--- config.mk ---
export PLATFORM = asap7
export DESIGN_NAME = booth_mac_accumulator
export DESIGN_NICKNAME = d
export VERILOG_FILES = /design/src/rtl/mac_pkg.sv /design/src/rtl/rise_detect.sv /design/src/rtl/booth_mac_accumulator.sv
export SDC_FILE = /design/constraint.sdc
export NUM_CORES = 1
export LEC_CHECK = 0
export BUFFER_PORTS_ARGS = -buffer_cell BUFx2_ASAP7_75t_R
export CORE_UTILIZATION = 34
export CORNER = TC
export CTS_CLUSTER_DIAMETER = 25
export DETAILED_ROUTE_END_ITERATION = 7
export PLACE_DENSITY = 0.54
export SETUP_SLACK_MARGIN = 15.0
export SYNTH_ARGS = -nofsm -noshare
export SYNTH_HDL_FRONTEND = slang
export SYNTH_HIERARCHICAL = 1
export SYNTH_MINIMUM_KEEP_SIZE = 0
export SYNTH_SLANG_ARGS = --single-unit
--- constraint.sdc ---
# times in ps, capacitances in fF
create_clock -name clk -period 755 [get_ports clk]
set_clock_uncertainty 15 [all_clocks]
set_input_delay 75.5 -clock clk [delete_from_list [all_inputs] [get_ports clk]]
set_output_delay 75.5 -clock clk [all_outputs]
set_load 2 [all_outputs]
--- src/rtl/mac_pkg.sv ---
// mac_pkg: shared types and arithmetic helper for the Booth multiply-accumulate
// back end.
//   mac_state_t  : frame FSM state (ACCUM while summing, HOLD once complete)
//   TERM_CNT_W   : width of the per-frame product counter
//   CALC_W       : working width used by sat_add; accumulators up to 31 bits
//   sat_add()    : signed add with saturate-or-wrap and an overflow flag
package mac_pkg;

  typedef enum logic {
    ACCUM = 1'b0,
    HOLD  = 1'b1
  } mac_state_t;

  localparam int TERM_CNT_W = 8;
  localparam int CALC_W     = 32;

  typedef struct packed {
    logic signed [CALC_W-1:0] value;
    logic                     ovf;
  } sat_result_t;

  // Adds two sign-extended operands in one extra bit so that the true sum is
  // always representable, then checks it against the range of an acc_w-bit
  // signed number. In wrap mode the low acc_w bits of value are the
  // two's-complement result; in saturate mode value is the nearest bound.
  function automatic sat_result_t sat_add(
    input logic signed [CALC_W-1:0] acc,
    input logic signed [CALC_W-1:0] prod,
    input int                       acc_w,
    input logic                     saturate
  );
    logic signed [CALC_W:0] sum;
    logic signed [CALC_W:0] max_v;
    logic signed [CALC_W:0] min_v;
    sat_result_t            r;
    sum   = {acc[CALC_W-1], acc} + {prod[CALC_W-1], prod};
    max_v = (33'sd1 <<< (acc_w - 1)) - 33'sd1;
    min_v = -(33'sd1 <<< (acc_w - 1));
    r.ovf   = 1'b0;
    r.value = sum[CALC_W-1:0];
    if (sum > max_v) begin
      r.ovf = 1'b1;
      if (saturate) r.value = max_v[CALC_W-1:0];
    end else if (sum < min_v) begin
      r.ovf = 1'b1;
      if (saturate) r.value = min_v[CALC_W-1:0];
    end
    return r;
  endfunction

endpackage

--- src/rtl/rise_detect.sv ---
// rise_detect: single-bit rising-edge detector.
//   clk       : clock, rising edge
//   rst       : synchronous active-low reset
//   d         : level input
//   rise      : high in the cycle where d is 1 and was 0 at the previous edge
// RESET_VAL sets the remembered level after reset; 1 means a level that is
// already high when reset releases is not treated as a new edge.
module rise_detect #(
  parameter logic RESET_VAL = 1'b1
) (
  input  logic clk,
  input  logic rst,
  input  logic d,
  output logic rise
);

  logic d_q;

  // Remember the level seen at the previous edge.
  always_ff @(posedge clk) begin
    if (!rst) d_q <= RESET_VAL;
    else      d_q <= d;
  end

  assign rise = d & ~d_q;

endmodule

--- src/rtl/booth_mac_accumulator.sv ---
// booth_mac_accumulator: sums N_TERMS consecutive signed products from the
// Booth multiplier into a wider accumulator and flags frame completion.
//   clk       : clock, rising edge
//   rst       : synchronous active-low reset
//   clear     : synchronous frame abort (zeroes sum, count, overflow)
//   mul_valid : multiplier valid, held high until the multiplier restarts
//   mul_z     : signed product, stable while mul_valid is high
//   acc_out   : signed running sum, final sum while the frame is held
//   term_cnt  : products accepted in the current frame
//   done      : one-cycle pulse on the edge that completes a frame
//   overflow  : sticky flag for any saturation/wrap in the current frame
module booth_mac_accumulator
  import mac_pkg::*;
#(
  parameter int PROD_W   = 8,
  parameter int ACC_W    = 12,
  parameter int N_TERMS  = 4,
  parameter int SATURATE = 1
) (
  input  logic                  clk,
  input  logic                  rst,
  input  logic                  clear,
  input  logic                  mul_valid,
  input  logic [PROD_W-1:0]     mul_z,
  output logic [ACC_W-1:0]      acc_out,
  output logic [TERM_CNT_W-1:0] term_cnt,
  output logic                  done,
  output logic                  overflow
);

  localparam logic [TERM_CNT_W-1:0] LAST_CNT = TERM_CNT_W'(N_TERMS - 1);

  mac_state_t                state, state_n;
  logic [ACC_W-1:0]          acc_n;
  logic [TERM_CNT_W-1:0]     cnt_n;
  logic                      done_n;
  logic                      ovf_n;
  logic                      accept;
  logic [ACC_W-1:0]          prod_ext;
  logic signed [CALC_W-1:0]  acc_wide;
  logic signed [CALC_W-1:0]  prod_wide;
  sat_result_t               sat_res;

  // The valid line is a level held across many cycles; only its rising edge
  // marks a fresh product. Resetting the history to 1 stops a level that is
  // already high at reset release from being counted.
  rise_detect #(
    .RESET_VAL (1'b1)
  ) u_rise (
    .clk  (clk),
    .rst  (rst),
    .d    (mul_valid),
    .rise (accept)
  );

  assign prod_ext  = {{(ACC_W - PROD_W){mul_z[PROD_W-1]}}, mul_z};
  assign acc_wide  = {{(CALC_W - ACC_W){acc_out[ACC_W-1]}}, acc_out};
  assign prod_wide = {{(CALC_W - PROD_W){mul_z[PROD_W-1]}}, mul_z};
  assign sat_res   = sat_add(acc_wide, prod_wide, ACC_W, SATURATE != 0);

  // Frame state and all visible outputs are registered together.
  always_ff @(posedge clk) begin
    if (!rst) begin
      state    <= ACCUM;
      acc_out  <= '0;
      term_cnt <= '0;
      done     <= 1'b0;
      overflow <= 1'b0;
    end else begin
      state    <= state_n;
      acc_out  <= acc_n;
      term_cnt <= cnt_n;
      done     <= done_n;
      overflow <= ovf_n;
    end
  end

  // Next-state logic. clear overrides any accept in the same cycle, which
  // also guarantees done is never raised alongside a clear. An accept in
  // HOLD begins the next frame with the product itself as the first term.
  always_comb begin
    state_n = state;
    acc_n   = acc_out;
    cnt_n   = term_cnt;
    done_n  = 1'b0;
    ovf_n   = overflow;
    if (clear) begin
      state_n = ACCUM;
      acc_n   = '0;
      cnt_n   = '0;
      ovf_n   = 1'b0;
    end else if (accept) begin
      case (state)
        ACCUM: begin
          acc_n = sat_res.value[ACC_W-1:0];
          cnt_n = term_cnt + TERM_CNT_W'(1);
          if (sat_res.ovf) ovf_n = 1'b1;
          if (term_cnt == LAST_CNT) begin
            done_n  = 1'b1;
            state_n = HOLD;
          end
        end
        HOLD: begin
          acc_n   = prod_ext;
          cnt_n   = TERM_CNT_W'(1);
          ovf_n   = 1'b0;
          state_n = ACCUM;
        end
        default: state_n = ACCUM;
      endcase
    end
  end

endmodule

--- asap7_excerpts/config.mk ---
# Excerpt of asap7/config.mk
# A value set with ?= is a default, which the design's own settings replace.
export DONT_USE_CELLS          = *x1p*_ASAP7* *xp*_ASAP7*
export DONT_USE_CELLS          += SDF* ICG*
export MIN_ROUTING_LAYER       ?= M2
export MIN_CLK_ROUTING_LAYER   ?= M4
export MAX_ROUTING_LAYER       ?= M7
--- asap7_excerpts/tech.lef ---
# Excerpt of asap7/lef/asap7_tech_1x_201209.lef
LAYER M2
  TYPE ROUTING ;
  DIRECTION HORIZONTAL ;
  WIDTH 0.018 ;
  PITCH 0.045 0.036 ;
END M2
LAYER M3
  TYPE ROUTING ;
  DIRECTION VERTICAL ;
  PITCH 0.036 ;
  WIDTH 0.018 ;
END M3
LAYER M4
  TYPE ROUTING ;
  DIRECTION HORIZONTAL ;
  PITCH 0.048 ;
  WIDTH 0.024 ;
END M4
LAYER M5
  TYPE ROUTING ;
  DIRECTION VERTICAL ;
  PITCH 0.048 ;
  WIDTH 0.024 ;
END M5
LAYER M6
  TYPE ROUTING ;
  DIRECTION HORIZONTAL ;
  PITCH 0.064 ;
  WIDTH 0.032 ;
END M6
LAYER M7
  TYPE ROUTING ;
  DIRECTION VERTICAL ;
  PITCH 0.064 ;
  WIDTH 0.032 ;
  TYPE ROUTING ;
  DIRECTION VERTICAL ;
END M7
# Excerpt of asap7/lef/asap7sc7p5t_28_R_1x_220121a.lef
SITE asap7sc7p5t
  CLASS CORE ;
  SIZE 0.054 BY 0.270 ;
END asap7sc7p5t
--- asap7_excerpts/setRC.tcl ---
# Excerpt of asap7/setRC.tcl
# Resistance in kohm and capacitance in fF, per um of wire. Final timing uses extracted values instead.
set_layer_rc -layer M2 -resistance 4.62311E-02 -capacitance 1.84542E-01
set_layer_rc -layer M3 -resistance 3.63251E-02 -capacitance 1.53955E-01
set_layer_rc -layer M4 -resistance 2.03083E-02 -capacitance 1.89434E-01
set_layer_rc -layer M5 -resistance 1.93005E-02 -capacitance 1.71593E-01
set_layer_rc -layer M6 -resistance 1.18619E-02 -capacitance 1.76146E-01
set_layer_rc -layer M7 -resistance 1.25311E-02 -capacitance 1.47030E-01
set_wire_rc -signal -resistance 3.23151E-02 -capacitance 1.73323E-01
set_wire_rc -clock -resistance 5.13971E-02 -capacitance 1.44549E-01
--- asap7_excerpts/cells.lib ---
/* Excerpt of the cell library that the flow read, with its values unchanged. Cells: for some kinds
   of gate, the type with the most total area after synthesis of the first run. Some cells of the
   worst setup path after layout of the first run are included. Some of that path's arcs have their
   delay table, with only the index points near the path's slews and loads. Where several tables fit
   an arc's edges, the slowest sets its delay; tables that set no delay on this path are left out.
   The other tables are samples, cut to their first index points. Units and nominal conditions, the
   same in each file, are given once. Other cells, attributes and tables are omitted. */
/* asap7/lib/NLDM/asap7sc7p5t_AO_RVT_TT_nldm_211120.lib.gz */
library (asap7sc7p5t_AO_RVT_TT_nldm_211120) {
  delay_model : table_lookup;
  capacitive_load_unit (1,ff);
  leakage_power_unit : "1pW";
  time_unit : "1ps";
  voltage_unit : "1V";
  input_threshold_pct_fall : 50;
  input_threshold_pct_rise : 50;
  nom_temperature : 25;
  nom_voltage : 0.7;
  output_threshold_pct_fall : 50;
  output_threshold_pct_rise : 50;
  slew_lower_threshold_pct_fall : 10;
  slew_lower_threshold_pct_rise : 10;
  slew_upper_threshold_pct_fall : 90;
  slew_upper_threshold_pct_rise : 90;
  operating_conditions (PVT_0P7V_25C) {
    process : 1;
    temperature : 25;
    voltage : 0.7;
  }
  lu_table_template (delay_template_7x7_x1) {
    variable_1 : input_net_transition;
    variable_2 : total_output_net_capacitance;
  }
  power_lut_template (power_template_7x7_x1) {
    variable_1 : input_transition_time;
    variable_2 : total_output_net_capacitance;
  }
  cell (AO21x1_ASAP7_75t_R) {
    area : 0.08748;
    leakage_power () {
      value : 121.333;
    }
    pin (Y) {
      direction : output;
      function : "(A1 * A2) + (B)";
      max_capacitance : 46.08;
      timing () {
        related_pin : "A2";
        timing_sense : positive_unate;
        timing_type : combinational;
        cell_fall (delay_template_7x7_x1) {
          index_1 ("40, 80, 160");
          index_2 ("2.88, 5.76, 11.52");
          values ( \
            "36.8163, 46.514, 65.2414", \
            "43.853, 53.7463, 72.7057", \
            "53.7249, 63.6852, 82.6602" \
          );
        }
      }
      internal_power () {
        related_pin : "B";
        when : "(!A1 * !A2)";
        rise_power (power_template_7x7_x1) {
          index_1 ("5, 10");
          index_2 ("0.72, 1.44");
          values ( \
            "0.101072, 0.105126", \
            "0.096912, 0.100737" \
          );
        }
      }
    }
    pin (A1) {
      direction : input;
      capacitance : 0.556025;
      rise_capacitance : 0.556025;
      fall_capacitance : 0.547479;
    }
    pin (A2) {
      direction : input;
      capacitance : 0.57002;
      rise_capacitance : 0.57002;
      fall_capacitance : 0.56961;
    }
    pin (B) {
      direction : input;
      capacitance : 0.570737;
      rise_capacitance : 0.56451;
      fall_capacitance : 0.570737;
    }
  }
}
/* asap7/lib/NLDM/asap7sc7p5t_INVBUF_RVT_TT_nldm_220122.lib.gz */
library (asap7sc7p5t_INVBUF_RVT_TT_nldm_211120) {
  cell (INVx1_ASAP7_75t_R) {
    area : 0.04374;
    leakage_power () {
      value : 51.1588;
    }
    pin (Y) {
      direction : output;
      function : "!A";
      max_capacitance : 46.08;
    }
    pin (A) {
      direction : input;
      capacitance : 0.619928;
      rise_capacitance : 0.619928;
      fall_capacitance : 0.619647;
    }
  }
}
/* asap7/lib/NLDM/asap7sc7p5t_OA_RVT_TT_nldm_211120.lib.gz */
library (asap7sc7p5t_OA_RVT_TT_nldm_211120) {
  lu_table_template (delay_template_7x7_x1) {
    variable_1 : input_net_transition;
    variable_2 : total_output_net_capacitance;
  }
  cell (OA211x2_ASAP7_75t_R) {
    area : 0.11664;
    pin (Y) {
      direction : output;
      function : "(A1 * B * C) + (A2 * B * C)";
      max_capacitance : 92.16;
      timing () {
        related_pin : "C";
        timing_sense : positive_unate;
        timing_type : combinational;
        when : "(A1 * A2 * B)";
        cell_fall (delay_template_7x7_x1) {
          index_1 ("40, 80, 160");
          index_2 ("1.44, 2.88, 5.76");
          values ( \
            "49.774, 53.8421, 60.2916", \
            "64.0913, 68.2256, 74.6866", \
            "86.499, 91.0953, 98.195" \
          );
        }
      }
    }
    pin (A1) {
      direction : input;
      capacitance : 0.488092;
      rise_capacitance : 0.483123;
      fall_capacitance : 0.488092;
    }
    pin (A2) {
      direction : input;
      capacitance : 0.516908;
      rise_capacitance : 0.516651;
      fall_capacitance : 0.516908;
    }
    pin (B) {
      direction : input;
      capacitance : 0.393812;
      rise_capacitance : 0.393812;
      fall_capacitance : 0.387549;
    }
    pin (C) {
      direction : input;
      capacitance : 0.404454;
      rise_capacitance : 0.404454;
      fall_capacitance : 0.395856;
    }
  }
}
/* asap7/lib/NLDM/asap7sc7p5t_SEQ_RVT_TT_nldm_220123.lib */
library (asap7sc7p5t_SEQ_RVT_TT_nldm_220123) {
  lu_table_template (delay_template_7x7) {
    variable_1 : input_net_transition;
    variable_2 : total_output_net_capacitance;
  }
  power_lut_template (passive_power_template_7x1) {
    variable_1 : input_transition_time;
  }
  cell (DFFHQNx1_ASAP7_75t_R) {
    area : 0.2916;
    leakage_power () {
      value : 229.737;
    }
    pin (QN) {
      direction : output;
      function : "IQN";
      max_capacitance : 46.08;
      timing () {
        related_pin : "CLK";
        timing_sense : non_unate;
        timing_type : rising_edge;
        cell_rise (delay_template_7x7) {
          index_1 ("20, 40, 80");
          index_2 ("2.88, 5.76, 11.52");
          values ( \
            "64.6866, 77.9935, 101.628", \
            "70.0953, 83.3979, 107.046", \
            "77.5282, 90.8352, 114.478" \
          );
        }
      }
    }
    pin (CLK) {
      direction : input;
      capacitance : 0.474736;
      rise_capacitance : 0.474467;
      fall_capacitance : 0.474736;
      internal_power () {
        when : "(!D * !QN)";
        fall_power (passive_power_template_7x1) {
          index_1 ("5, 10, 20");
          values ( \
            "0.573837, 0.570405, 0.564506" \
          );
        }
      }
    }
    pin (D) {
      direction : input;
      capacitance : 0.558822;
      rise_capacitance : 0.558822;
      fall_capacitance : 0.555706;
    }
    ff (IQN,IQNN) {
      clocked_on : "CLK";
      next_state : "!D";
    }
  }
}
/* asap7/lib/NLDM/asap7sc7p5t_SIMPLE_RVT_TT_nldm_211120.lib.gz */
library (asap7sc7p5t_SIMPLE_RVT_TT_nldm_211120) {
  lu_table_template (delay_template_7x7_x1) {
    variable_1 : input_net_transition;
    variable_2 : total_output_net_capacitance;
  }
  cell (AND2x2_ASAP7_75t_R) {
    area : 0.08748;
    leakage_power () {
      value : 149.786;
    }
    pin (Y) {
      direction : output;
      function : "(A * B)";
      max_capacitance : 92.16;
    }
    pin (A) {
      direction : input;
      capacitance : 0.483326;
      rise_capacitance : 0.483326;
      fall_capacitance : 0.470103;
    }
    pin (B) {
      direction : input;
      capacitance : 0.526322;
      rise_capacitance : 0.526025;
      fall_capacitance : 0.526322;
    }
  }
  cell (FAx1_ASAP7_75t_R) {
    area : 0.20412;
    pin (CON) {
      direction : output;
      function : "(!A * !B) + (!A * !CI) + (!B * !CI)";
      max_capacitance : 46.08;
      timing () {
        related_pin : "CI";
        timing_sense : negative_unate;
        timing_type : combinational;
        when : "(!A * B)";
        cell_rise (delay_template_7x7_x1) {
          index_1 ("5, 10, 20, 40");
          index_2 ("1.44, 2.88, 5.76");
          values ( \
            "24.3588, 35.7799, 58.4032", \
            "25.8776, 37.3081, 60.1437", \
            "28.9828, 40.3977, 63.193", \
            "35.5839, 47.0042, 69.6555" \
          );
        }
      }
    }
    pin (SN) {
      direction : output;
      function : "(A * B * !CI) + (A * !B * CI) + (!A * B * CI) + (!A * !B * !CI)";
      max_capacitance : 46.08;
    }
    pin (A) {
      direction : input;
      capacitance : 1.82696;
      rise_capacitance : 1.82329;
      fall_capacitance : 1.82696;
    }
    pin (B) {
      direction : input;
      capacitance : 1.99671;
      rise_capacitance : 1.99586;
      fall_capacitance : 1.99671;
    }
    pin (CI) {
      direction : input;
      capacitance : 1.49446;
      rise_capacitance : 1.4923;
      fall_capacitance : 1.49446;
    }
  }
  cell (NAND2x1_ASAP7_75t_R) {
    area : 0.08748;
    pin (Y) {
      direction : output;
      function : "(!A) + (!B)";
      max_capacitance : 46.08;
      timing () {
        related_pin : "A";
        timing_sense : negative_unate;
        timing_type : combinational;
        cell_fall (delay_template_7x7_x1) {
          index_1 ("20, 40, 80");
          index_2 ("0.72, 1.44");
          values ( \
            "10.6367, 13.1409", \
            "13.2224, 16.3091", \
            "16.2852, 20.5129" \
          );
        }
      }
    }
    pin (A) {
      direction : input;
      capacitance : 0.990183;
      rise_capacitance : 0.990183;
      fall_capacitance : 0.953971;
    }
    pin (B) {
      direction : input;
      capacitance : 0.990331;
      rise_capacitance : 0.988843;
      fall_capacitance : 0.990331;
    }
  }
  cell (XNOR2x1_ASAP7_75t_R) {
    area : 0.17496;
    pin (Y) {
      direction : output;
      function : "(A * B) + (!A * !B)";
      max_capacitance : 46.08;
      timing () {
        related_pin : "A";
        timing_sense : positive_unate;
        timing_type : combinational;
        when : "B";
        cell_rise (delay_template_7x7_x1) {
          index_1 ("40, 80");
          index_2 ("2.88, 5.76, 11.52");
          values ( \
            "34.5007, 40.7418, 52.4325", \
            "41.7571, 48.1008, 59.8694" \
          );
        }
      }
    }
    pin (A) {
      direction : input;
      capacitance : 1.51956;
      rise_capacitance : 1.48636;
      fall_capacitance : 1.51956;
    }
    pin (B) {
      direction : input;
      capacitance : 1.51635;
      rise_capacitance : 1.50544;
      fall_capacitance : 1.51635;
    }
  }
  cell (XNOR2x2_ASAP7_75t_R) {
    area : 0.16038;
    leakage_power () {
      value : 236.537;
    }
    pin (Y) {
      direction : output;
      function : "(A * B) + (!A * !B)";
      max_capacitance : 92.16;
    }
    pin (A) {
      direction : input;
      capacitance : 0.972655;
      rise_capacitance : 0.968393;
      fall_capacitance : 0.972655;
    }
    pin (B) {
      direction : input;
      capacitance : 0.940348;
      rise_capacitance : 0.940348;
      fall_capacitance : 0.83577;
    }
  }
}
; ---- Cells and area after synthesis of the first run, for the excerpt's cell types
[synth_cell_usage]
columns = cell_type, n, total_area_um2
row1 = DFFHQNx1, 24, 6.998
row2 = AO21x1, 25, 2.187
row3 = XNOR2x2, 13, 2.085
row4 = INVx1, 31, 1.356
row5 = AND2x2, 15, 1.312
row6 = NAND2x1, 8, 0.700
row7 = OA211x2, 4, 0.467
row8 = FAx1, 2, 0.408
row9 = XNOR2x1, 2, 0.350
row10 = other types (33), 103, 11.547
row11 = all cells, 227, 27.410

; ---- Worst setup path after layout of the first run, arc by arc
; Extracted parasitics: loads include the wires, and delays are computed at the effective capacitance, not at the whole load.
[layout_path_start]
path_kind = reg-to-reg
launch_clk_at_ps = 51.4
[layout_arcs]
columns = cell_type, pins, edges, wire_delay_in_ps, in_slew_ps, fanout, load_fF, arc_delay_ps, out_arrival_ps
row1 = DFFHQNx1, CLK->QN, rise->rise, 0.0, 45.9, 3, 3.98, 76.1, 127.5
row2 = XNOR2x1, A->Y, rise->rise, 0.4, 47.6, 3, 3.43, 36.9, 164.8
row3 = NAND2x1, A->Y, rise->fall, 0.5, 42.9, 1, 0.77, 13.6, 178.9
row4 = OR4x2, D->Y, fall->fall, 0.1, 12.4, 4, 3.82, 53.8, 232.8
row5 = AO22x2, B1->Y, fall->fall, 0.5, 26.7, 3, 3.19, 36.8, 270.1
row6 = AO21x1, A1->Y, fall->fall, 0.3, 17.9, 1, 1.55, 27.1, 297.6
row7 = FAx1, CI->CON, fall->rise, 0.1, 15.5, 6, 4.42, 51.1, 348.8
row8 = FAx1, CON->SN, rise->fall, 0.0, 98.5, 5, 3.09, 45.4, 394.2
row9 = AO21x1, A2->Y, fall->fall, 0.3, 94.1, 7, 4.96, 52.3, 446.7
row10 = OA211x2, C->Y, fall->fall, 0.9, 41.1, 1, 0.61, 47.8, 495.5
row11 = OR4x2, C->Y, fall->fall, 0.0, 12.9, 1, 0.62, 43.7, 539.2
[layout_capture]
arrival_ps = 539.3
required_time_ps = 792.5
setup_slack_ps = 253.2

==> key figures, run 1 <==
Run status
  • Status: finished clean

Power
  • Maximum VDD drop: 0.561 mV
  • Pwr Total: about 75 uW
  • PD cells: 2400 nW/um2
  • Pleak: ~0.029 uW

Placed design
  • DP HPWL: 454 um
  • DP Cell Count: 317
  • PortBufs: 33
  • RD Place Congestion: ~0.54

Final layout
  • Area grow syn2layout: 14.5%
  • Antenna Cells: 0
  • Nets: 272
  • Fin cells: 321
  • Share of cells above drive strength 1: 41.2%

Logic synthesis
  • Post-Syn Instances: 227
  • Cell Area, Synth: between 20 and 30 um2
  • Synthesized area per cell: between 0.1 and 0.15 um2
  • Synth warn: 33
  • Largest family of logic cells by synthesized area: compound AO/OA/AOI/OAI gates
  • Register area share after synthesis: between 20% and 30%
  • Seq cells post-synth: 24
  • Fraction of registers with async set/reset: 0%
  • Adder-Cell Fraction of Synth Area: 2.45%
  • Dominant cells by area after synthesis: DFFHQNx1, AO21x1, XNOR2x2
  • Simple logic cell fraction of the synthesized area: 24.4%
  • Most common flop cell mapped by yosys: DFFHQNx1
  • Yosys top cell area share: 25.5%
  • Yosys cell types: 42
  • Compound-Gate Fraction of Synth Area: 30.9%
  • Xor and xnor fraction of the mapped netlist area: 8.88%
  • Syn_nets: 241
  • Largest area contributor in the netlist: DFFHQNx1

Floorplan
  • Num rows: 32
  • Die area: 121 um2
  • Core Box Area: roughly 77 um2
  • Initial core utilization: between 30 and 40%
  • Chip Height: 11.0 um
  • Die width: 11.0 um
  • Io pins: 34

CTS
  • CTS tree: built
  • Worst-Skew Late Latency: 52 ps
  • Reg clk slew, reported paths: around 46 ps
  • Post_cts resized: 0
  • Maximum level of the CTS H-tree: 1
  • CTS buffer count: 3
  • Clk Tree Root Cell: BUFx2
  • Hold_buf cts: 0
  • Setup Buffers After CTS: 0
  • Clock Tree Buf Depth: 2
  • Sink Count: 24

Timing
  • Worst slew pin tran: ~110 ps
  • Final Max Slew Viols: 0
  • Hold Vio Cnt, Final: 0
  • Tcrit/Tclk final: 66.5%
  • Setup TNS: 0 ps
  • Hold slack: about 12 ps
  • Max Freq: between 1500 and 2000 MHz
  • Final setup vio count: 0
  • RSZ-0062 raised after global routing: false
  • Final Critical Period: 502 ps
  • Slew Limit Headroom: between 60% and 70%

Critical path
  • Worst endpoint required time: 793 ps
  • CP max FO: 7
  • Arr. time, crit path: between 500 and 600 ps
  • Max incr delay on CP: 97 ps
  • Startpoint types: flip-flop
  • Worst setup EP type: flip-flop
  • CP Cell Sequence: XNOR2x1 > NAND2x1 > OR4x2 > AO22x2 > AO21x1 > FAx1 > AO21x1 > OA211x2 > OR4x2
  • Setup CP Type: flip-flop to flip-flop
  • Slowest-stage cell, CP: FAx1

Detailed routing
  • Final ANT Viol Nets: 0
  • Iter 0 DRT Violations: 52
  • DRT Pass-1 Iters: 4
  • Wirelength, routed: 589 um
  • Wire length per cell: 1.83 um
  • Via count of the routed design: about 2200
  • Vias per inst: 6.75
  • DRC violations left: 0

Global route
  • Global-route wire length before repair: 978 um
  • Congestion Overflow GR: 0
  • Largest net degree at the start of global routing: 18
  • Tot GR Track Use: 6.15%
  • Vias in the first global route: 2045

Flow run
  • Max Cap Viol: 0

Min path
  • Hold WC Path Type: input port to flip-flop
-- layout by cell type, fill, tap and decap left out, types with 2 or more instances in the layout --
master | netlist | layout
OA211x2 | 4 | 4
OR3x1 | 5 | 5
NAND2x2 | 2 | 2
OR4x2 | 2 | 2
MAJx2 | 2 | 2
AOI22x1 | 4 | 4
NAND2x1 | 8 | 8
OA21x2 | 12 | 12
OAI21x1 | 2 | 2
XNOR2x2 | 13 | 13
INVx1 | 31 | 31
DFFHQNx1 | 24 | 24
AND5x1 | 2 | 2
BUFx2 | 6 | 36
AND3x1 | 7 | 7
NAND3x1 | 2 | 2
AO22x2 | 2 | 2
NOR2x1 | 11 | 11
AND4x1 | 4 | 4
AO32x1 | 8 | 8
INVx2 | 4 | 4
AND2x2 | 15 | 15
FAx1 | 2 | 2
AO21x1 | 25 | 25
OR2x2 | 6 | 6
AO22x1 | 4 | 4
AO221x1 | 4 | 4
XNOR2x1 | 2 | 2
-- power by group --
part / switching, uW / internal, uW
clock: 12.5 / 4.72
sequential: 1.16 / 38.4
combinational: 9.42 / 9.06
-- synthesized netlist by cell type (2+ instances only) --
master    instances
XNOR2x1           2
NOR2x1           11
NAND3x1           2
AND2x2           15
OAI21x1           2
AND3x1            7
AOI22x1           4
NAND2x1           8
INVx1            31
FAx1              2
AO221x1           4
AO22x1            4
AO21x1           25
OA21x2           12
MAJx2             2
AO22x2            2
DFFHQNx1         24
OR3x1             5
BUFx2             6
OR4x2             2
OR2x2             6
NAND2x2           2
XNOR2x2          13
INVx2             4
AND4x1            4
AND5x1            2
OA211x2           4
AO32x1            8
-- critical path: cells and delay by family, from the launching register on --
family | cells | cell delay [ps]
simple gates | 3 | 111
flops | 1 | 76
fa+ha+maj | 1 | 97
xor+xnor | 1 | 37
compound gates | 4 | 164
-- worst paths after layout --
kind,from,endpoint,slack [ps],depth (start not counted)
min reg2reg,term_cnt[2]$_SDFFE_PP0P_,done$_SDFF_PP0_,53,1
max reg2reg,acc_out[4]$_SDFFE_PP0P_,acc_out[0]$_SDFFE_PP0P_,253,9
max,acc_out[4]$_SDFFE_PP0P_,acc_out[0]$_SDFFE_PP0P_,253,9
min,rst,u_rise/d_q$_SDFF_PN1_,12,2
-- logic make-up (layout without fill, tap and decap cells) --
family	after synthesis	after routing
simple gates	69	69
compound gates	73	73
buf+inv	42	72
fa+ha+maj	4	4
flops	24	24
xor+xnor	15	15
-- final cells by class --
type                    count  area (um2)
clock buffers               3       0.219
clock inverters             1      0.0729
fillers                   431        45.6
inverters                  35        1.59
multi-input cells         161        18.2
flip-flops and latches     24        7.00
well taps                  64        1.87
repair buffers             33        2.41
-- registers in the layout, summed over array words and instances (netlist names) --
name        flops
term_cnt        8
overflow        1
u_rise/d_q      1
done            1
state           1
acc_out        12
-- metrics by stage --
stage | cell area (um2) | utilization (%) | setup WS (ps)
final | 31.4 | 40.8 | 253
after global routing | 31.4 | 40.8 | 235
after CTS | 31.4 | 40.8 | 252
after detailed placement | 31.1 | 40.4 | 224
after global placement | 31.1 | 40.4 | 232
after floorplan | 27.4 | - | 283
-- layer usage --
layer / part of all wire (%) / vias to the layer above / wire length [um] / GRT usage [%]
M1: - / 855 / - / -
M2: 44 / 1194 / 261 / 15.4
M3: 46 / 95 / 270 / 11.5
M4: 6.6 / 24 / 39 / 1.29
M5: 2.9 / 0 / 17 / 1.82
M6: 0 / 0 / 0 / 0
M7: 0 / - / 0 / 0
Power figures use the tool's default switching activity.
==> run 2, diff against run 1 <==
- clock period: 755 -> 500 ps (I/O delays scaled with it)
==> key figures, run 2 (synthesized netlist as in run 1, its figures left out) <==
Run status
  • Status: finished clean

Critical path
  • CP bufs+invs: 1 (+1)
  • Max incr delay on CP: 84 ps (-12 ps)
  • Slowest-stage cell, CP: FAx1
  • Setup CP Type: flip-flop to flip-flop
  • R2r setup slk: 38 ps (-215 ps)
  • CP max FO: 6 (-1)
  • CP delay by family, top: compound AO/OA/AOI/OAI gates
  • CP Cell Sequence: XNOR2x1 > NAND2x1 > OR4x2 > AO22x2 > AO21x1 > FAx1 > BUFx3 > AND3x1 > AO21x1 > AO21x1 > AO32x1
  • Worst setup EP type: flip-flop
  • Startpoint types: flip-flop
  • Reg2Reg Depth: 11 (+2)
  • Worst endpoint required time: 544 ps (-248 ps)
  • Worst flop-to-flop path endpoint: acc_out[4]$_SDFFE_PP0P_
  • Most frequent CP cell: AO21x1
  • Arr. time, crit path: 506 ps (-34 ps)
  • RR Startpoint: acc_out[4]$_SDFFE_PP0P_

Floorplan
  • Die area: 121 um2 (unchanged)
  • Die width: 11.0 um (unchanged)
  • Chip Height: 11.0 um (unchanged)
  • Io pins: 34 (unchanged)
  • Initial core utilization: 35.6% (unchanged)
  • Num rows: 32 (unchanged)
  • Core Box Area: 77.0 um2 (unchanged)

Global route
  • Grt M3 use: 11.4% (-0.10 points)
  • Vias in the first global route: 2032 (-0.64%)
  • M2 usage: 15.0% (-0.32 points)
  • Congestion Overflow GR: 0 (unchanged)
  • Tot GR Track Use: 6.05% (-0.098 points)
  • Global-route wire length before repair: 953 um (-2.6%)
  • M4 GRT Util: 1.22% (-0.066 points)
  • Largest net degree at the start of global routing: 18 (unchanged)
  • Global routing's busiest layer: M2

Power
  • Clk pwr share: 23.2% (+0.3 points)
  • Pleak: 0.0291 uW (+1.9%)
  • Switching share of power: 31.0% (+0.39 points)
  • PD cells: 3630 nW/um2 (+51%)
  • P_int: 79.7 uW (+53%)
  • Switch Pwr: 35.9 uW (+56%)
  • Sequential power share: 51.7% (-0.9 points)
  • Comb pwr share: 25.1% (+0.5 points)
  • Maximum VDD drop: 0.995 mV (+78%)

Timing
  • RSZ-0062 raised after global routing: false
  • Max Freq: 2170 MHz (+8.7%)
  • Slew Limit Headroom: 64.8% (+0.42 points)
  • Worst slew pin tran: 113 ps (-1.33 ps)
  • Setup TNS: 0 ps (unchanged)
  • Tcrit/Tclk final: 92.3% (+26 points)
  • Final Max Slew Viols: 0 (unchanged)
  • Final Critical Period: 462 ps (-40.2 ps)
  • Final setup vio count: 0 (unchanged)
  • Setup slack after layout: 38.4 ps (-215 ps)
  • Hold Vio Cnt, Final: 0 (unchanged)

Placed design
  • DP Worst Slack: 34.7 ps (-189 ps)
  • DP HPWL: 465 um (+2.5%)
  • RD Place Congestion: 0.535 (-0.59%)
  • PortBufs: 33 (unchanged)
  • DP Cell Count: 320 (+0.95%)
  • Placed inst area: 31.4 um2 (+0.84%)

Min path
  • Hold path start: mul_valid
  • Worst hold endpoint: u_rise/d_q$_SDFF_PN1_
  • Hold WC Path Type: input port to flip-flop
  • Hold Path Cell Cnt: 4 (+2)

CTS
  • Hold_buf cts: 3 (+3)
  • Worst-Skew Late Latency: 52 ps (about the same)
  • Clk Tree Root Cell: BUFx2
  • Sink Count: 24 (unchanged)
  • Maximum level of the CTS H-tree: 1 (unchanged)
  • Clock Tree Buf Depth: 2 (unchanged)
  • Post_cts resized: 0 (unchanged)
  • CTS tree: built
  • Setup Buffers After CTS: 0 (unchanged)
  • CTS buffer count: 3 (unchanged)
  • Reg clk slew, reported paths: 47 ps (about the same)

Detailed routing
  • Wire length per cell: 1.81 um (-1.2%)
  • Vias per inst: 6.72 (-0.52%)
  • Via count of the routed design: 2197 (+1.3%)
  • DRT Pass-1 Iters: 3 (-1)
  • Iter 0 DRT Violations: 46 (-12%)
  • DRC violations left: 0 (unchanged)
  • Final ANT Viol Nets: 0 (unchanged)
  • Wirelength, routed: 593 um (+0.68%)

Final layout
  • Commonest non-fill, non-tap cell in the layout: BUFx2
  • Biggest regs: acc_out x12, term_cnt x8
  • Nets: 278 (+2.2%)
  • Most frequent cells in the layout: BUFx2, INVx1, AO21x1, DFFHQNx1, AND2x2
  • Fin cells: 327 (+1.9%)
  • Antenna Cells: 0 (unchanged)
  • Max reg flops: 12 (unchanged)
  • Share of cells above drive strength 1: 42.6% (+1.3 points)
  • Post-route design area: 31.9 um2 (+1.5%)
  • Largest Register: acc_out
  • Post-layout util: 41.4% (+0.63 points)
  • Area grow syn2layout: 16.3%
  • FILL cells: 413 (-4.2%)

Flow run
  • Max Cap Viol: 0 (unchanged)
-- run 2: changes by cell type in the layout (fill, tap and decap cells not counted), sizes merged --
cell  before  now
BUF       36   42
-- run 2: power by group through the flow --
stage                     logic (uW)  clock network [uW]  registers [uW]
after floorplan                 22.0                   0            62.2
after global placement          28.8                   0            62.4
after detailed placement        28.7                   0            62.5
after CTS                       29.2                27.5            59.8
after global routing            30.4                28.9            60.0
final                           29.0                26.9            59.8
-- run 2: worst max-delay path by stage --
stage / startpoint / endpoint / depth (start not counted)
floorplan: acc_out[4]$_SDFFE_PP0P_ / acc_out[0]$_SDFFE_PP0P_ / 9
global placement: mul_z[1] / acc_out[4]$_SDFFE_PP0P_ / 12
detailed placement: mul_z[4] / acc_out[4]$_SDFFE_PP0P_ / 12
CTS: acc_out[4]$_SDFFE_PP0P_ / acc_out[4]$_SDFFE_PP0P_ / 11
global route: acc_out[4]$_SDFFE_PP0P_ / acc_out[4]$_SDFFE_PP0P_ / 11
finish: acc_out[4]$_SDFFE_PP0P_ / acc_out[4]$_SDFFE_PP0P_ / 11
-- run 2: layout make-up --
| cell class | instances | area (um2) | area share, % |
|---|---|---|---|
| multi-input cells | 161 | 18.2 | 57.2 |
| clock buffers | 3 | 0.219 | 0.686 |
| clock inverters | 1 | 0.0729 | 0.229 |
| inverters | 35 | 1.59 | 4.99 |
| repair buffers | 39 | 2.89 | 9.06 |
| well taps | 64 | 1.87 | 5.86 |
| flip-flops and latches | 24 | 7.00 | 22.0 |
-- run 2: stage by stage --
stage,hold slack (ps),power [uW]
after floorplan,28.9,84.2
after global placement,51.3,91.3
after detailed placement,51.5,91.2
after CTS,8.61,116
after global routing,8.88,119
final,9.53,116
-- run 2: worst min-delay path, stage by stage --
cell	delay, ps
BUFx2	17
INVx2	8
NAND2x2	7
BUFx2	17
-- run 2: per-layer routing --
layer / part of all wire, % / routed length, um
M7: 0 / 0
M6: 0 / 0
M5: 2.9 / 17
M4: 5.1 / 30
M3: 45 / 269
M2: 47 / 276
==> run 3, diff against run 2 <==
- BUFFER_PORTS_ARGS: -buffer_cell BUFx2_ASAP7_75t_R -> -buffer_cell BUFx4_ASAP7_75t_R
- GPL_TIMING_DRIVEN: default -> 0
- clock period: 500 -> 480 ps (I/O delays scaled with it)
==> key figures, run 3 (synthesized netlist as in run 1, its figures left out) <==
Critical path
  • Max incr delay on CP: 81 ps (-3 ps)
  • Most frequent CP cell: AO21x1
  • CP Cell Sequence: OA211x2 > OR4x2 > AO22x2 > AO21x1 > FAx1 > BUFx3 > AND3x1 > AO21x1 > AO21x1 > AO32x1
  • CP max FO: 7 (+1)
  • Worst setup EP type: flip-flop
  • Startpoint types: flip-flop
  • Slowest-stage cell, CP: DFFHQNx2
  • Setup CP Type: flip-flop to flip-flop
  • Worst endpoint required time: 506 ps (-38 ps)
  • Arr. time, crit path: 474 ps (-32 ps)

Timing
  • RSZ-0062 raised after global routing: false
  • Tcrit/Tclk final: 93.3% (+1.0 points)
  • Setup TNS: 0 ps (unchanged)
  • Final setup vio count: 0 (unchanged)
  • Slew Limit Headroom: 77.8% (+13 points)
  • Final Critical Period: 448 ps (-13.6 ps)
  • Max Freq: 2230 MHz (+3.0%)
  • Hold Vio Cnt, Final: 0 (unchanged)
  • Setup slack after layout: 32.1 ps (-6.38 ps)
  • Worst slew pin tran: 71.0 ps (-41.7 ps)
  • Final Max Slew Viols: 0 (unchanged)

Final layout
  • Antenna Cells: 0 (unchanged)
  • Biggest regs: acc_out x12, term_cnt x8
  • Fin cells: 334 (+2.1%)
  • Commonest non-fill, non-tap cell in the layout: BUFx4
  • Post-layout util: 43.5% (+2.1 points)
  • Largest Register: acc_out
  • Share of cells above drive strength 1: 44.8% (+2.2 points)
  • Max reg flops: 12 (unchanged)
  • Nets: 285 (+2.5%)
  • Most frequent cells in the layout: BUFx4, INVx1, AO21x1, DFFHQNx1, AND2x2
  • Area grow syn2layout: 22.1%

Detailed routing
  • DRC violations left: 0 (unchanged)
  • DRT Pass-1 Iters: 2 (-1)
  • Vias per inst: 6.61 (-1.7%)
  • Wirelength, routed: 616 um (+3.9%)
  • Wire length per cell: 1.84 um (+1.7%)
  • M3 routed WL: 284 um (+5.6%)
  • Iter 0 DRT Violations: 52 (+13%)
  • WL M4: 39 um (+30%)
  • Via count of the routed design: 2207 (+0.46%)
  • M2 wire length: 277 um (+0.36%)
  • Final ANT Viol Nets: 0 (unchanged)

CTS
  • Worst-Skew Late Latency: 52 ps (about the same)
  • Clk Tree Root Cell: BUFx2
  • CTS tree: built
  • Reg clk slew, reported paths: 47 ps (about the same)
  • Sink Count: 24 (unchanged)
  • CTS buffer count: 3 (unchanged)
  • Clock Tree Buf Depth: 2 (unchanged)
  • Maximum level of the CTS H-tree: 1 (unchanged)

Floorplan
  • Die width: 11.0 um (unchanged)
  • Die area: 121 um2 (unchanged)
  • Io pins: 34 (unchanged)
  • Initial core utilization: 35.6% (unchanged)
  • Num rows: 32 (unchanged)
  • Chip Height: 11.0 um (unchanged)
  • Core Box Area: 77.0 um2 (unchanged)

Placed design
  • DP Cell Count: 324 (+1.3%)
  • RD Place Congestion: 0.538 (+0.62%)
  • DP Worst Slack: -40.3 ps (-75.0 ps)
  • DP HPWL: 477 um (+2.6%)
  • PortBufs: 33 (unchanged)

Flow run
  • Max Cap Viol: 0 (unchanged)

Global route
  • Vias in the first global route: 2040 (+0.39%)
  • Tot GR Track Use: 6.22% (+0.17 points)
  • Largest net degree at the start of global routing: 15 (-3)
  • Global-route wire length before repair: 978 um (+2.6%)
  • Congestion Overflow GR: 0 (unchanged)

Power
  • PD cells: 3670 nW/um2 (+1.2%)
  • Maximum VDD drop: 0.935 mV (-6.1%)
  • Pleak: 0.0329 uW (+13%)

Run status
  • Status: finished clean

Min path
  • Hold WC Path Type: input port to flip-flop
run 3: changes by cell type in the layout (fill, tap and decap cells not counted), sizes merged:
cell | previous run | this run
BUF | 42 | 49
run 3: final cells by class:
cell class	instances	area (um2)
fill	429	43.5
multi-input combinational	161	18.3
sequential	24	7.01
timing repair buffer	39	3.86
tap	64	1.87
inverter	35	1.59
buffer	7	0.583
clock buffer	3	0.219
clock inverter	1	0.0729
run 3: where the power goes:
part	internal, uW	leakage, uW	switching (uW)	total [uW]
clock	7.44	0.000281	20.6	28.0
combinational	17.3	0.0273	15.3	32.6
sequential	60.4	0.00533	1.80	62.2
run 3: per-stage QoR:
| stage | area [um2] | total power (uW) | hold WS, ps |
|---|---|---|---|
| after CTS | 33.4 | 123 | 11.6 |
| after detailed placement | 32.6 | 96.3 | 52.8 |
| final | 33.5 | 123 | 13.4 |
| after floorplan | 27.4 | 87.7 | 26.9 |
| after global placement | 32.6 | 96.4 | 52.7 |
| after global routing | 33.5 | 126 | 10.2 |
run 3: critical path, delay by kind of cell, from the launching register on:
family                     cells  cell delay [ps]
buffers and inverters          1               31
adders and majority gates      1               53
DFF                            1               81
AOI/OAI and AO/OA              6              169
and+or+nand+nor                2               83
run 3: metal layers:
metal | part of all wire (%) | up-vias | global-route usage [%]
M3 | 46 | 89 | 11.6
M6 | 0 | 0 | 0
M1 | - | 879 | -
M4 | 6.3 | 23 | 1.29
M7 | 0 | - | 0
M5 | 2.3 | 0 | 1.78
M2 | 45 | 1216 | 15.6
run 3: what timing repair did:
item                                    in CTS  in global routing
endpoints found under the setup margin      10                  1
pin swaps                                    1                  1
hold buffers                                 2                  0
hold endpoints to repair                     1                  0
gates resized for setup                      0                  2
setup buffers                                4                  0
run 3: path summary, 6_finish.rpt:
kind	cells after the start	slack [ps]	startpoint	end
setup / recovery	10	32	acc_out[2]$_SDFFE_PP0P_	acc_out[4]$_SDFFE_PP0P_
hold / removal	4	13	mul_valid	u_rise/d_q$_SDFF_PN1_
setup reg to reg	10	32	acc_out[2]$_SDFFE_PP0P_	acc_out[4]$_SDFFE_PP0P_
hold reg to reg	1	53	term_cnt[2]$_SDFFE_PP0P_	done$_SDFF_PP0_
